<file path="src/rtl/spu_pkg.sv">
// rtl/spu_pkg.sv - shared FSM states, record layout and no-data code for the zonal stats block
package spu_pkg;

  typedef enum logic [1:0] {
    ST_IDLE  = 2'd0,
    ST_ACCUM = 2'd1,
    ST_DRAIN = 2'd2
  } state_t;

  localparam int REC_LEN = 5;
  localparam int REC_W   = 8 * REC_LEN;

  localparam logic [2:0] B0 = 3'd0;
  localparam logic [2:0] B1 = 3'd1;
  localparam logic [2:0] B2 = 3'd2;
  localparam logic [2:0] B3 = 3'd3;
  localparam logic [2:0] B4 = 3'd4;

  localparam logic [3:0] NODATA = 4'd0;

endpackage

</file>
<file path="src/rtl/ndi_zstat_serializer.sv">
// rtl/ndi_zstat_serializer.sv - latches a finished record and drains it one byte per handshake
module ndi_zstat_serializer
  import spu_pkg::*;
(
  input  logic             clk,
  input  logic             rst,
  input  logic             load,
  input  logic [REC_W-1:0] record,
  input  logic             out_ready,
  output logic             out_valid,
  output logic [7:0]       out_data,
  output logic             out_last,
  output logic             done
);

  logic [REC_W-1:0] rec;
  logic [2:0]       byte_idx;
  logic             hs;

  assign hs   = out_valid & out_ready;
  assign done = hs & (byte_idx == B4);

  // Record latch and byte pointer; the pointer only moves on a consumed byte.
  always_ff @(posedge clk or posedge rst) begin
    if (rst) begin
      rec       <= '0;
      byte_idx  <= B0;
      out_valid <= 1'b0;
    end else if (load) begin
      rec       <= record;
      byte_idx  <= B0;
      out_valid <= 1'b1;
    end else if (hs) begin
      if (byte_idx == B4) begin
        rec       <= '0;
        byte_idx  <= B0;
        out_valid <= 1'b0;
      end else begin
        byte_idx <= byte_idx + 3'd1;
      end
    end
  end

  // Byte mux; forced to zero whenever nothing is being presented.
  always_comb begin
    out_data = 8'h00;
    out_last = 1'b0;
    if (out_valid) begin
      case (byte_idx)
        B0:      out_data = rec[7:0];
        B1:      out_data = rec[15:8];
        B2:      out_data = rec[23:16];
        B3:      out_data = rec[31:24];
        B4:      out_data = rec[39:32];
        default: out_data = 8'h00;
      endcase
      out_last = (byte_idx == B4);
    end
  end

endmodule

</file>
<file path="src/rtl/ndi_zonal_stats.sv">
// rtl/ndi_zonal_stats.sv - per-frame index statistics with 5-byte record output (option: NDI_ZSTAT_NODATA_SKIP_EN)
module ndi_zonal_stats
  import spu_pkg::*;
#(
  parameter int CNT_W = 8,
  parameter int SUM_W = 12
) (
  input  logic       clk,
  input  logic       rst,
  input  logic       in_valid,
  output logic       in_ready,
  input  logic       in_last,
  input  logic [3:0] in_m,
  input  logic [3:0] in_n,
  input  logic [3:0] thresh,
  output logic       out_valid,
  input  logic       out_ready,
  output logic [7:0] out_data,
  output logic       out_last
);

  state_t           state, state_nxt;
  logic [CNT_W-1:0] cnt, above, cnt_nxt, above_nxt;
  logic [SUM_W-1:0] sum, sum_nxt;
  logic [3:0]       mn, mx, thr, mn_nxt, mx_nxt, thr_eff;
  logic             accept, load, rec_done, va, vb;
  logic [1:0]       n_valid, n_above;
  logic [4:0]       sum_add;
  logic [CNT_W+1:0] cnt_wide, above_wide;
  logic [SUM_W:0]   sum_wide;
  logic [15:0]      sum16;
  logic [7:0]       b4;
  logic [REC_W-1:0] record;

  assign in_ready = (state != ST_DRAIN);
  assign accept   = in_valid & in_ready;

  // Next accumulator values for the beat on the inputs, saturating at all-ones.
  always_comb begin
    thr_eff = (state == ST_IDLE) ? thresh : thr;
`ifdef NDI_ZSTAT_NODATA_SKIP_EN
    va = (in_m != NODATA);
    vb = (in_n != NODATA);
`else
    va = 1'b1;
    vb = 1'b1;
`endif
    n_valid    = {1'b0, va} + {1'b0, vb};
    n_above    = {1'b0, va && (in_m >= thr_eff)} + {1'b0, vb && (in_n >= thr_eff)};
    sum_add    = {1'b0, va ? in_m : 4'd0} + {1'b0, vb ? in_n : 4'd0};
    cnt_wide   = {2'b00, cnt} + {{CNT_W{1'b0}}, n_valid};
    above_wide = {2'b00, above} + {{CNT_W{1'b0}}, n_above};
    sum_wide   = {1'b0, sum} + {{(SUM_W-4){1'b0}}, sum_add};
    cnt_nxt    = (|cnt_wide[CNT_W+1:CNT_W]) ? '1 : cnt_wide[CNT_W-1:0];
    above_nxt  = (|above_wide[CNT_W+1:CNT_W]) ? '1 : above_wide[CNT_W-1:0];
    sum_nxt    = sum_wide[SUM_W] ? '1 : sum_wide[SUM_W-1:0];
    mn_nxt     = mn;
    mx_nxt     = mx;
    if (va && (in_m < mn_nxt)) mn_nxt = in_m;
    if (vb && (in_n < mn_nxt)) mn_nxt = in_n;
    if (va && (in_m > mx_nxt)) mx_nxt = in_m;
    if (vb && (in_n > mx_nxt)) mx_nxt = in_n;
    sum16 = 16'(sum_nxt);
`ifdef NDI_ZSTAT_NODATA_SKIP_EN
    b4 = (cnt_nxt == '0) ? 8'h00 : {mx_nxt, mn_nxt};
`else
    b4 = {mx_nxt, mn_nxt};
`endif
    record = {b4, sum16[15:8], sum16[7:0], 8'(above_nxt), 8'(cnt_nxt)};
  end

  // State register.
  always_ff @(posedge clk or posedge rst) begin
    if (rst) state <= ST_IDLE;
    else     state <= state_nxt;
  end

  // Frame sequencing; the final beat hands the record to the serializer.
  always_comb begin
    state_nxt = state;
    load      = 1'b0;
    case (state)
      ST_IDLE: begin
        if (accept) begin
          load      = in_last;
          state_nxt = in_last ? ST_DRAIN : ST_ACCUM;
        end
      end
      ST_ACCUM: begin
        if (accept && in_last) begin
          load      = 1'b1;
          state_nxt = ST_DRAIN;
        end
      end
      ST_DRAIN: begin
        if (rec_done) state_nxt = ST_IDLE;
      end
      default: state_nxt = ST_IDLE;
    endcase
  end

  // Accumulators: update on every accepted beat, clear once the record is gone.
  always_ff @(posedge clk or posedge rst) begin
    if (rst) begin
      cnt <= '0; above <= '0; sum <= '0; mn <= 4'd15; mx <= 4'd0; thr <= 4'd0;
    end else if (rec_done) begin
      cnt <= '0; above <= '0; sum <= '0; mn <= 4'd15; mx <= 4'd0; thr <= 4'd0;
    end else if (accept) begin
      cnt   <= cnt_nxt;
      above <= above_nxt;
      sum   <= sum_nxt;
      mn    <= mn_nxt;
      mx    <= mx_nxt;
      if (state == ST_IDLE) thr <= thresh;
    end
  end

  ndi_zstat_serializer u_ser (
    .clk       (clk),
    .rst       (rst),
    .load      (load),
    .record    (record),
    .out_ready (out_ready),
    .out_valid (out_valid),
    .out_data  (out_data),
    .out_last  (out_last),
    .done      (rec_done)
  );

endmodule
</file>
<file path="config.mk">
export PLATFORM = asap7
export DESIGN_NAME = ndi_zonal_stats
export DESIGN_NICKNAME = d
export VERILOG_FILES = /design/src/rtl/spu_pkg.sv /design/src/rtl/ndi_zstat_serializer.sv /design/src/rtl/ndi_zonal_stats.sv
export SDC_FILE = /design/constraint.sdc
export NUM_CORES = 1
export LEC_CHECK = 0
export BUFFER_PORTS_ARGS = -buffer_cell BUFx2_ASAP7_75t_R
export CORE_ASPECT_RATIO = 1.25
export CORE_MARGIN = 1.2
export CORE_UTILIZATION = 40
export CORNER = BC
export CTS_BUF_LIST = BUFx4_ASAP7_75t_R
export DETAILED_ROUTE_END_ITERATION = 8
export PLACE_DENSITY = 0.61
export SYNTH_ARGS = -nofsm -noshare
export SYNTH_HDL_FRONTEND = slang
export SYNTH_SLANG_ARGS = --single-unit
</file>
<file path="constraint.sdc">
# times in ps, capacitances in fF
create_clock -name clk -period 585 [get_ports clk]
set_input_delay 29.25 -clock clk [delete_from_list [all_inputs] [get_ports clk]]
set_output_delay 29.25 -clock clk [all_outputs]
set_load 2 [all_outputs]
</file>
## Word level (Yosys, flattened, before mapping)

Index checks and enable logic that the tools add are counted.

| word-level totals | value |
|---|---|
| memories | 0 |
| bits in read-only memories | 0 |
| bits in registers | 86 |
| bits in writable memories | 0 |
| input bits | 17 |
| logic and storage cells | 85 |
| bits in latches | 0 |
| output and inout bits | 11 |

| operators by class | value |
|---|---|
| bitwise gates (word level) | 3 |
| reductions and logical operators | 10 |
| mux-type cells | 40 |
| $lt $le $gt $ge | 6 |
| divide/modulo/power cells | 0 |
| equal/unequal tests | 10 |
| $add $sub $neg | 6 |
| shift-type cells | 0 |
| $mul | 0 |

Operator list:

| cell | number |
|---|---|
| 40-bit 2-to-1 mux | 3 |
| 8-bit 2-to-1 mux | 7 |
| 4-bit 2-to-1 mux | 11 |
| 8-bit one-hot mux with 5 select lines | 1 |
| 12-bit 2-to-1 mux | 3 |
| 12-bit by 5-bit adder with 13-bit output | 1 |
| 8-bit by 2-bit adder with 9-bit output | 1 |
| 8-bit by 2-bit adder with 9-bit output, second input constant | 1 |
| 3-bit 2-to-1 mux | 3 |
| 4-bit greater-or-equal comparator | 2 |
| 4-bit greater-than comparator | 2 |
| 4-bit less-than comparator | 2 |
| 2-bit 2-to-1 mux | 4 |
| 2-bit inequality test, second input constant | 4 |
| 3-bit by 2-bit == test with 1-bit output, second input constant | 2 |
| 1-bit 2-to-1 mux | 6 |
| 2-bit one-hot mux with 3 select lines | 1 |
| 2-bit nonzero test | 3 |
| 4-bit by 4-bit adder with 5-bit output | 1 |
| 2-bit OR reduction | 2 |
| 3-bit by 1-bit adder with 3-bit output, second input constant | 1 |
| 1-bit AND | 3 |
| 3-bit by 1-bit == test with 1-bit output, second input constant | 1 |
| 3-bit == test, second input constant | 1 |
| 9 further kinds | 9 |

## Logic depth before layout (Yosys ltp)

Gate-level depths: netlist of the first run.

| depth | value |
|---|---|
| depth in word-level cells | 9 |
| mapped depth | 15 |
| gate-level depth less buffers | 15 |

## By module

From an unflattened synthesis of the first run, not the netlist that was laid out.

| second synthesis, totals | value |
|---|---|
| cells, all modules | 595 |
| area, all modules | 82.902 µm² |

Modules (own cells, without submodules):

| module | instances | cells each | area an instance (µm²) | seq. area each (µm²) |
|---|---|---|---|---|
| ndi_zonal_stats | 1 | 363 | 47.618 | 15.921 |
| ndi_zstat_serializer | 1 | 232 | 35.284 | 16.680 |

## Worst setup path before layout of the first run

No wires, ideal clock.

| timing path | value |
|---|---|
| path type | register -> register |
| from | register state[1] |
| to | register above[1] |
| required time | 570.2 ps |
| setup time | 14.8 ps |
| path buffers | 0 |
| setup slack | 199.5 ps |
| clock period less this slack | 385.5 ps |
| data arrival time | 370.7 ps |
| stages on the path, launching flop included | 14 |
| path through | DFFASRHQNx1 -> NAND2x1 -> AO21x1 -> NOR2x1 -> MAJx2 -> MAJx2 -> MAJx2 -> FAx1 -> INVx1 -> OR4x1 -> OR3x1 -> OR3x1 -> NAND2x1 -> OA211x2 |

| on the way | value |
|---|---|
| cells in the longest elaborated chain, start to end | 9 |
| elaborated cells between the ends (all ways) | 13 |
| those cells by class | 2 x add/sub; 2 x order compare; 1 x eq/ne; 4 x mux; 1 x bitwise; 3 x reduce/logical |

RTL lines:

| element | line | source |
|---|---|---|
| start: declaration | ndi_zonal_stats.sv:22 | `state_t state, state_nxt;` |
| start signal: assignment | ndi_zonal_stats.sv:75 | `else state <= state_nxt;` |
| 2-bit logical NOT | ndi_zonal_stats.sv:40 | `thr_eff = (state == ST_IDLE) ? thresh : thr;` |
| 4-bit 2-to-1 mux | n/a |  |
| 4-bit greater-or-equal comparator | ndi_zonal_stats.sv:49 | `n_above = {1'b0, va && (in_m >= thr_eff)} + {1'b0, vb && (in_n >= thr_eff)};` |
| 1-bit by 1-bit adder with 2-bit output | ndi_zonal_stats.sv:49 |  |
| 8-bit by 2-bit adder with 9-bit output | ndi_zonal_stats.sv:52 | `above_wide = {2'b00, above} + {{CNT_W{1'b0}}, n_above};` |
| 2-bit OR reduction | ndi_zonal_stats.sv:55 | `above_nxt = (\|above_wide[CNT_W+1:CNT_W]) ? '1 : above_wide[CNT_W-1:0];` |
| 8-bit 2-to-1 mux | ndi_zonal_stats.sv:55 |  |
| 8-bit 2-to-1 mux | ndi_zonal_stats.sv:108 | `end else if (accept) begin` |
| 8-bit 2-to-1 mux | ndi_zonal_stats.sv:106 | `end else if (rec_done) begin` |
| end signal: assignment | ndi_zonal_stats.sv:110 | `above <= above_nxt;` |
| end: declaration | ndi_zonal_stats.sv:23 | `logic [CNT_W-1:0] cnt, above, cnt_nxt, above_nxt;` |

Parallel ways exist; a longest one is shown, timed or not. The select of a mux whose other input is x is not followed.
A chain may end at the register's enable or synchronous reset.

## Worst setup path in the final report of the first run

| timing path | value |
|---|---|
| from | register state[1] |
| to | register above[2] |

Same word-level chain as after synthesis.

==> results of run 1 <==
## how the worst max path moves through the flow
stage	from	to	slack (ps)
6_report	state[1]	above[2]	170
5_1_grt	state[1]	above[1]	158
4_1_cts	state[1]	above[2]	174
3_5_place_dp	state[1]	above[2]	177
3_3_place_gp	state[1]	above[2]	183
2_1_floorplan	state[1]	above[1]	200
## cell usage in the layout, fill, tap and decap left out, drive strengths merged, types with 7 or more instances in the layout
cell type,n
OA22,8
MAJ,8
AO32,7
OA211,24
AND2,16
OR2,19
AO221,7
OA222,8
OR3,29
FA,7
DFFASRHQN,82
AND3,12
OAI22,11
BUF,38
OA21,24
TIEHI,82
OAI21,40
NOR2,23
XNOR2,18
AO21,46
NAND2,38
INV,49
AND4,13
## power by group through the flow
stage,logic [mW],clock network (mW),registers (mW)
after floorplan,0.0442,0,0.175
after global placement,0.0502,0,0.174
after detailed placement,0.0505,0,0.174
after CTS,0.0505,0.130,0.169
after global routing,0.0534,0.137,0.169
final,0.0506,0.128,0.169
## layer usage
metal  global-route usage  part of all wire  wire [µm]  up-vias
M5                 0.0185             0.018         30        0
M2                  0.169              0.38        623     3246
M1                      -                 -          -     2009
M6                      0                 0          0        0
M4                 0.0155             0.070        116       31
M3                  0.164              0.54        891      284
M7                      0                 0          0        -
## Yosys cell counts, types with 4 or more instances
cell / n / area [µm²]
AND2x2: 16 / 1.40
AND3x1: 12 / 1.05
AND4x1: 13 / 1.33
AO21x1: 46 / 4.02
AO221x1: 6 / 0.875
AO32x1: 7 / 0.816
BUFx2: 29 / 2.11
BUFx6f: 4 / 0.583
DFFASRHQNx1: 82 / 31.1
FAx1: 7 / 1.43
INVx1: 42 / 1.84
MAJx2: 8 / 1.05
NAND2x1: 36 / 3.15
NOR2x1: 23 / 2.01
OA211x2: 24 / 2.80
OA21x2: 24 / 2.45
OA222x2: 8 / 1.40
OA22x2: 8 / 1.17
OAI21x1: 40 / 4.67
OAI22x1: 11 / 1.60
OR2x2: 19 / 1.66
OR3x1: 28 / 2.45
OR4x1: 4 / 0.408
XNOR2x2: 18 / 2.89
XOR2x2: 4 / 0.642
## worst register-to-register path, delay by kind of cell, from the launching register on
kind / cells / stage delay [ps]
buffers and inverters: 1 / 15
AND/OR/NAND/NOR: 6 / 183
flip-flops: 1 / 52
adder cells (fa/ha/maj): 4 / 97
AO/OA/AOI/OAI: 2 / 56
## logic make-up after synthesis
group,share of synthesized area
XOR/XNOR,0.0452
AO/OA/AOI/OAI,0.280
flip-flops,0.398
buffers and inverters,0.0603
adder cells (fa/ha/maj),0.0317
other,0.000560
AND/OR/NAND/NOR,0.184
## layout make-up
class	count	area [µm²]
clock inverters	7	0.627
inverters	42	1.85
flip-flops and latches	82	31.1
fillers	997	105
tie cells	82	3.59
repair buffers	29	2.14
well taps	114	3.32
multi-input cells	381	42.3
clock buffers	9	0.919
## state kept, by name, summed over array words and instances (netlist names), 3 cells and up
register	cells
u_ser.rec	36
above	8
cnt	8
mn	4
sum	12
mx	4
u_ser.byte_idx	3
thr	4
## through the flow
step	utilization	hold slack, ps	std cells	instance area, µm²	total power [mW]
floorplan	-	35.9	622	81.6	0.219
global placement	0.441	38.1	730	84.2	0.224
detailed placement	0.441	38.1	730	84.2	0.225
CTS	0.449	1.76	746	85.8	0.349
global route	0.449	0.911	746	85.8	0.359
finish	0.449	2.93	746	85.8	0.348
==> impl_metrics.csv, run 1 <==
group,metric,value,unit
worst_setup_path,cp_data_arrival_time,452,ps
clocking,cts_buffers,9,
power,seqPwrFrac,0.486,
power,power.leakage,51.3,nW
power,internal_power,0.231,mW
die,die-area,268,µm²
synthesis,syn-cell-area,78.1,µm²
hold_path,whs_path_depth,3,
global_routing,track_usage,0.0758,
route,dr.pass1.iters,4,
timing,totalNegativeSetupSlack,0,ps
worst_setup_path,slowest_delay,52,ps
die,core_area,191,µm²
worst_setup_path,crit_cells,13,
worst_setup_path,cpMostUsedCell,"MAJx2",
power,clockPowerShare,0.368,
clocking,clock-sinks,82,
worst_setup_path,critical_path.slowest_cell,"DFFASRHQNx1",
worst_setup_path,reg2reg_from,"state[1]",
timing,finalCritPeriodShare,0.709,
route,drt-wirelength-per-cell,2.23,µm
synthesis,ys_seq_area_frac,0.398,
route,viasPerCell,7.47,
synthesis,ys_ff_latch,82,
clocking,post-cts-setup-buffers,0,
worst_setup_path,reg2reg_setup_slack,170,ps
route,final_antenna_net_count,0,
placed_design,numPortBuffers,27,
route,drc_errors,0,
timing,clock.fmax,2.41,GHz
synthesis,syn_inst,541,
power,p_per_area,4050,nW/µm²
power,p_sw_frac,0.334,
clocking,clockRootBuffer,"BUFx4",
die,start_util,0.409,
timing,relSlewSlack,0.255,
global_routing,grt_remaining_overflow,0,
power,p_sw,0.116,mW
clocking,cts_repair_resize_count,0,
clocking,cts_max_path_buffers,2,
worst_setup_path,path_buf_inv,1,
die,die_y,18.0,µm
synthesis,synth_area_per_cell,0.144,µm²
finish,nets,651,
hold_path,min_path_type,"input pin to flip-flop",
worst_setup_path,path_class,"flip-flop to flip-flop",
power,vdd_drop_max,0.00129,V
worst_setup_path,cp-start-kind,"flip-flop",
timing,timing.final.crit_period,415,ps
clocking,clk_pin_slew,20,ps
outcome,outcome,"complete, no violations",
worst_setup_path,worst_r2r_path_depth,13,
timing,setup_ws,170,ps
route,first_iter_violations,144,
clocking,htreeDepth,3,
worst_setup_path,crit_chain,"NAND2x1 -> AO21x1 -> NOR2x1 -> MAJx2 -> MAJx2 -> MAJx2 -> FAx1 -> INVx1 -> OR4x1 -> OR3x1 -> OR3x1 -> NAND2x1 -> OA211x2",
worst_setup_path,required,622,ps
clocking,cts_tree,"built",
timing,worstMarginPinSlew,238,ps
hold_path,hp-start,"out_ready",
route,wirelength,1660,µm
worst_setup_path,r2r-end,"above[2]",
route,detailroute.via_count,5570,
worst_setup_path,worst_setup_path_end_kind,"flip-flop",
placed_design,place_ws,177,ps
synthesis,dominantRegCellSynth,"DFFASRHQNx1",
global_routing,grt_max_degree,62,
die,fp-row-count,57,
timing,finalHoldViolCount,0,
timing,rsz0062_at_grt,"no",
die,ios,28,
die,die_x,14.9,µm
global_routing,grt_pass1_vias,5031,
timing,slew_viol_final,0,
worst_setup_path,cp_top_family,"simple AND/OR/NAND/NOR gates",
worst_setup_path,worstPathMaxFanout,8,
placed_design,hpwl,1170,µm
finish,drive_gt1_frac,0.290,
clocking,ctsHoldBuffers,0,
synthesis,yosys_warnings,1,
clocking,clk_latency,50,ps
placed_design,place_congestion,0.546,
global_routing,grt_pass1_wl,2620,µm
flow_run,cap_violations,0,
timing,skew,4.52,ps
synthesis,synth.distinct_cells,39,
timing,finalSetupViolCount,0,
finish,syn_to_final_growth,9.86,%
power,p_comb_frac,0.146,
hold_path,hold_path_end,"u_ser.byte_idx[0]",
synthesis,synthArstFlopShare,1.00,
finish,diodes,0,
Note: power is estimated with default switching activity, not from simulation.
==> inputs of run 2 (changes only) <==
==> constraint.sdc (replaced) <==
# times in ps, capacitances in fF
create_clock -name clk -period 428 [get_ports clk]
set_input_delay 21.4 -clock clk [delete_from_list [all_inputs] [get_ports clk]]
set_output_delay 21.4 -clock clk [all_outputs]
set_load 2 [all_outputs]
==> run 2 against run 1 <==
Flip-flop and latch count stayed put; global-route usage barely moved; sequential share of layout area down 0.23 points; critical path type unchanged; final cell count increased by 0.94%; first-iteration DRC count rose by 18%; the run now ends with hold timing unresolved; register-to-register slack got worse by 150 ps; power increased by 35%.
==> impl_metrics.csv, run 2 (synthesized netlist as in run 1, its figures left out) <==
group,metric,value,unit
placed_design,dpl-instance-area,84.6,µm²
global_routing,track_usage,0.0760,
flow_run,cap_violations,0,
timing,finalHoldViolCount,1,
route,wirelength,1660,µm
worst_setup_path,cp_data_arrival_time,446,ps
placed_design,hpwl,1200,µm
die,fp-row-count,57,
finish,largest_reg_flops,36,
power,power.leakage,51.8,nW
worst_setup_path,critical_path.slowest_cell,"DFFASRHQNx1",
worst_setup_path,reg2reg_setup_slack,17,ps
worst_setup_path,cpMostUsedCell,"MAJx2",
worst_setup_path,reg2reg_from,"state[1]",
outcome,outcome,"finished with violations",
timing,timing.final.crit_period,411,ps
worst_setup_path,slowest_delay,55,ps
route,viasPerCell,7.33,
timing,rsz0062_at_grt,"no",
clocking,clk_pin_slew,21,ps
timing,slew_viol_final,0,
finish,final_cell_mix,"82 x DFFASRHQNx1, 82 x TIEHIx1, 46 x AO21x1, 41 x INVx1, 40 x OAI21x1",
timing,totalNegativeSetupSlack,0,ps
timing,relSlewSlack,0.462,
clocking,post-cts-setup-buffers,0,
clocking,cts_max_path_buffers,2,
die,die_x,14.9,µm
route,first_iter_violations,170,
finish,drive_gt1_frac,0.299,
timing,skew,3.88,ps
die,start_util,0.409,
clocking,clockRootBuffer,"BUFx4",
clocking,clk_latency,49,ps
clocking,cts_buffers,9,
global_routing,grt_max_degree,44,
clocking,htreeDepth,3,
outcome,violations,"hold timing",
route,final_antenna_net_count,0,
worst_setup_path,crit_chain,"NAND2x2 -> AO21x1 -> NOR2x1 -> MAJx2 -> MAJx2 -> MAJx2 -> FAx1 -> INVx1 -> OR4x1 -> OR3x1 -> OR3x1 -> NAND2x1 -> OA211x2",
worst_setup_path,worst_r2r_path_depth,13,
finish,syn_to_final_growth,10.5,%
hold_path,min_path_type,"input pin to asynchronous set/reset pin",
die,ios,28,
finish,top_regs,"u_ser.rec x36, sum x12",
worst_setup_path,path_class,"flip-flop to flip-flop",
power,vdd_drop_max,0.00172,V
placed_design,place_congestion,0.564,
timing,holdWs,-1.61,ps
clocking,clock-sinks,82,
die,core_area,191,µm²
global_routing,grt_pass1_wl,2630,µm
global_routing,grt_remaining_overflow,0,
global_routing,grt_pass1_vias,5009,
route,detailroute.via_count,5522,
worst_setup_path,cp-start-kind,"flip-flop",
clocking,cts_tree,"built",
power,total_power,0.470,mW
route,drt-wirelength-per-cell,2.20,µm
finish,fillCellCount,1000,
die,die_y,18.0,µm
timing,finalCritPeriodShare,0.959,
timing,clock.fmax,2.44,GHz
worst_setup_path,r2r-end,"above[5]",
die,die-area,268,µm²
route,dr.pass1.iters,4,
timing,finalSetupViolCount,0,
route,drc_errors,0,
placed_design,numPortBuffers,27,
worst_setup_path,required,463,ps
finish,nets,658,
power,p_per_area,5440,nW/µm²
worst_setup_path,worstPathMaxFanout,8,
finish,fin_area,86.3,µm²
worst_setup_path,worst_setup_path_end_kind,"flip-flop",
finish,diodes,0,
finish,regMostFlops,"u_ser.rec",
timing,worstMarginPinSlew,172,ps
==> run 2: changes by cell type in the layout (fill, tap and decap cells not counted) <==
cell | before | now
NAND2x1 | 36 | 35
BUFx3 | 2 | 6
INVx5 | 3 | 2
INVx3 | 0 | 1
INVx4 | 3 | 1
INVx2 | 2 | 4
NAND2x2 | 2 | 3
BUFx2 | 27 | 30
==> run 2: per-stage QoR <==
| stage | worst slack (ps) | std cells | util |
|---|---|---|---|
| floorplan | 42.5 | 622 | - |
| global placement | 25.0 | 734 | 0.443 |
| detailed placement | 18.1 | 734 | 0.443 |
| CTS | 14.9 | 753 | 0.451 |
| global route | 4.75 | 753 | 0.452 |
| finish | 17.5 | 753 | 0.452 |
==> run 2: report_power, final <==
part / leakage (nW) / switching, mW / total [mW] / internal (mW)
sequential: 10.1 / 0.00253 / 0.231 / 0.228
combinational: 40.7 / 0.0430 / 0.0704 / 0.0274
clock: 1.06 / 0.110 / 0.169 / 0.0591
total: 51.8 / 0.155 / 0.470 / 0.315
==> run 2: per-layer routing <==
layer / track usage / vias to the layer above / wire length (µm)
M6: 0 / 0 / 0
M5: 0.0202 / 0 / 31
M3: 0.164 / 275 / 871
M1: - / 2021 / -
M2: 0.171 / 3193 / 637
M7: 0 / - / 0
M4: 0.0132 / 33 / 117
==> run 2: worst max-delay path: cells and delay by family (launching register included) <==
kind | cells | cell delay, ps
and+or+nand+nor | 6 | 175
buffers and inverters | 1 | 15
adders and majority gates | 4 | 97
AOI/OAI and AO/OA | 2 | 52
DFF | 1 | 55
==> run 2: worst max path at each step <==
stage / startpoint / slack (ps) / to / depth (start not counted)
finish: state[1] / 17 / above[5] / 13
global route: state[0] / 5 / above[5] / 14
CTS: state[1] / 15 / above[5] / 13
detailed placement: state[1] / 18 / above[1] / 13
global placement: state[1] / 25 / above[2] / 13
floorplan: state[1] / 43 / above[1] / 13
==> run 2: repair_timing <==
item                                    in CTS  in global routing
gates resized for setup                      0                  1
hold buffers                                 3                  0
hold endpoints to repair                     2                  0
endpoints found under the setup margin       0                  5
==> run 2: layout make-up <==
| cell class | count | area, µm² | share of cell area |
|---|---|---|---|
| Sequential cell | 82 | 31.1 | 0.360 |
| Clock buffer | 9 | 0.919 | 0.0106 |
| Timing Repair Buffer | 36 | 2.71 | 0.0314 |
| Inverter | 42 | 1.85 | 0.0214 |
| Clock inverter | 7 | 0.539 | 0.00625 |
| Tap cell | 114 | 3.32 | 0.0385 |
| Tie cell | 82 | 3.59 | 0.0415 |
| Multi-Input combinational cell | 381 | 42.3 | 0.490 |
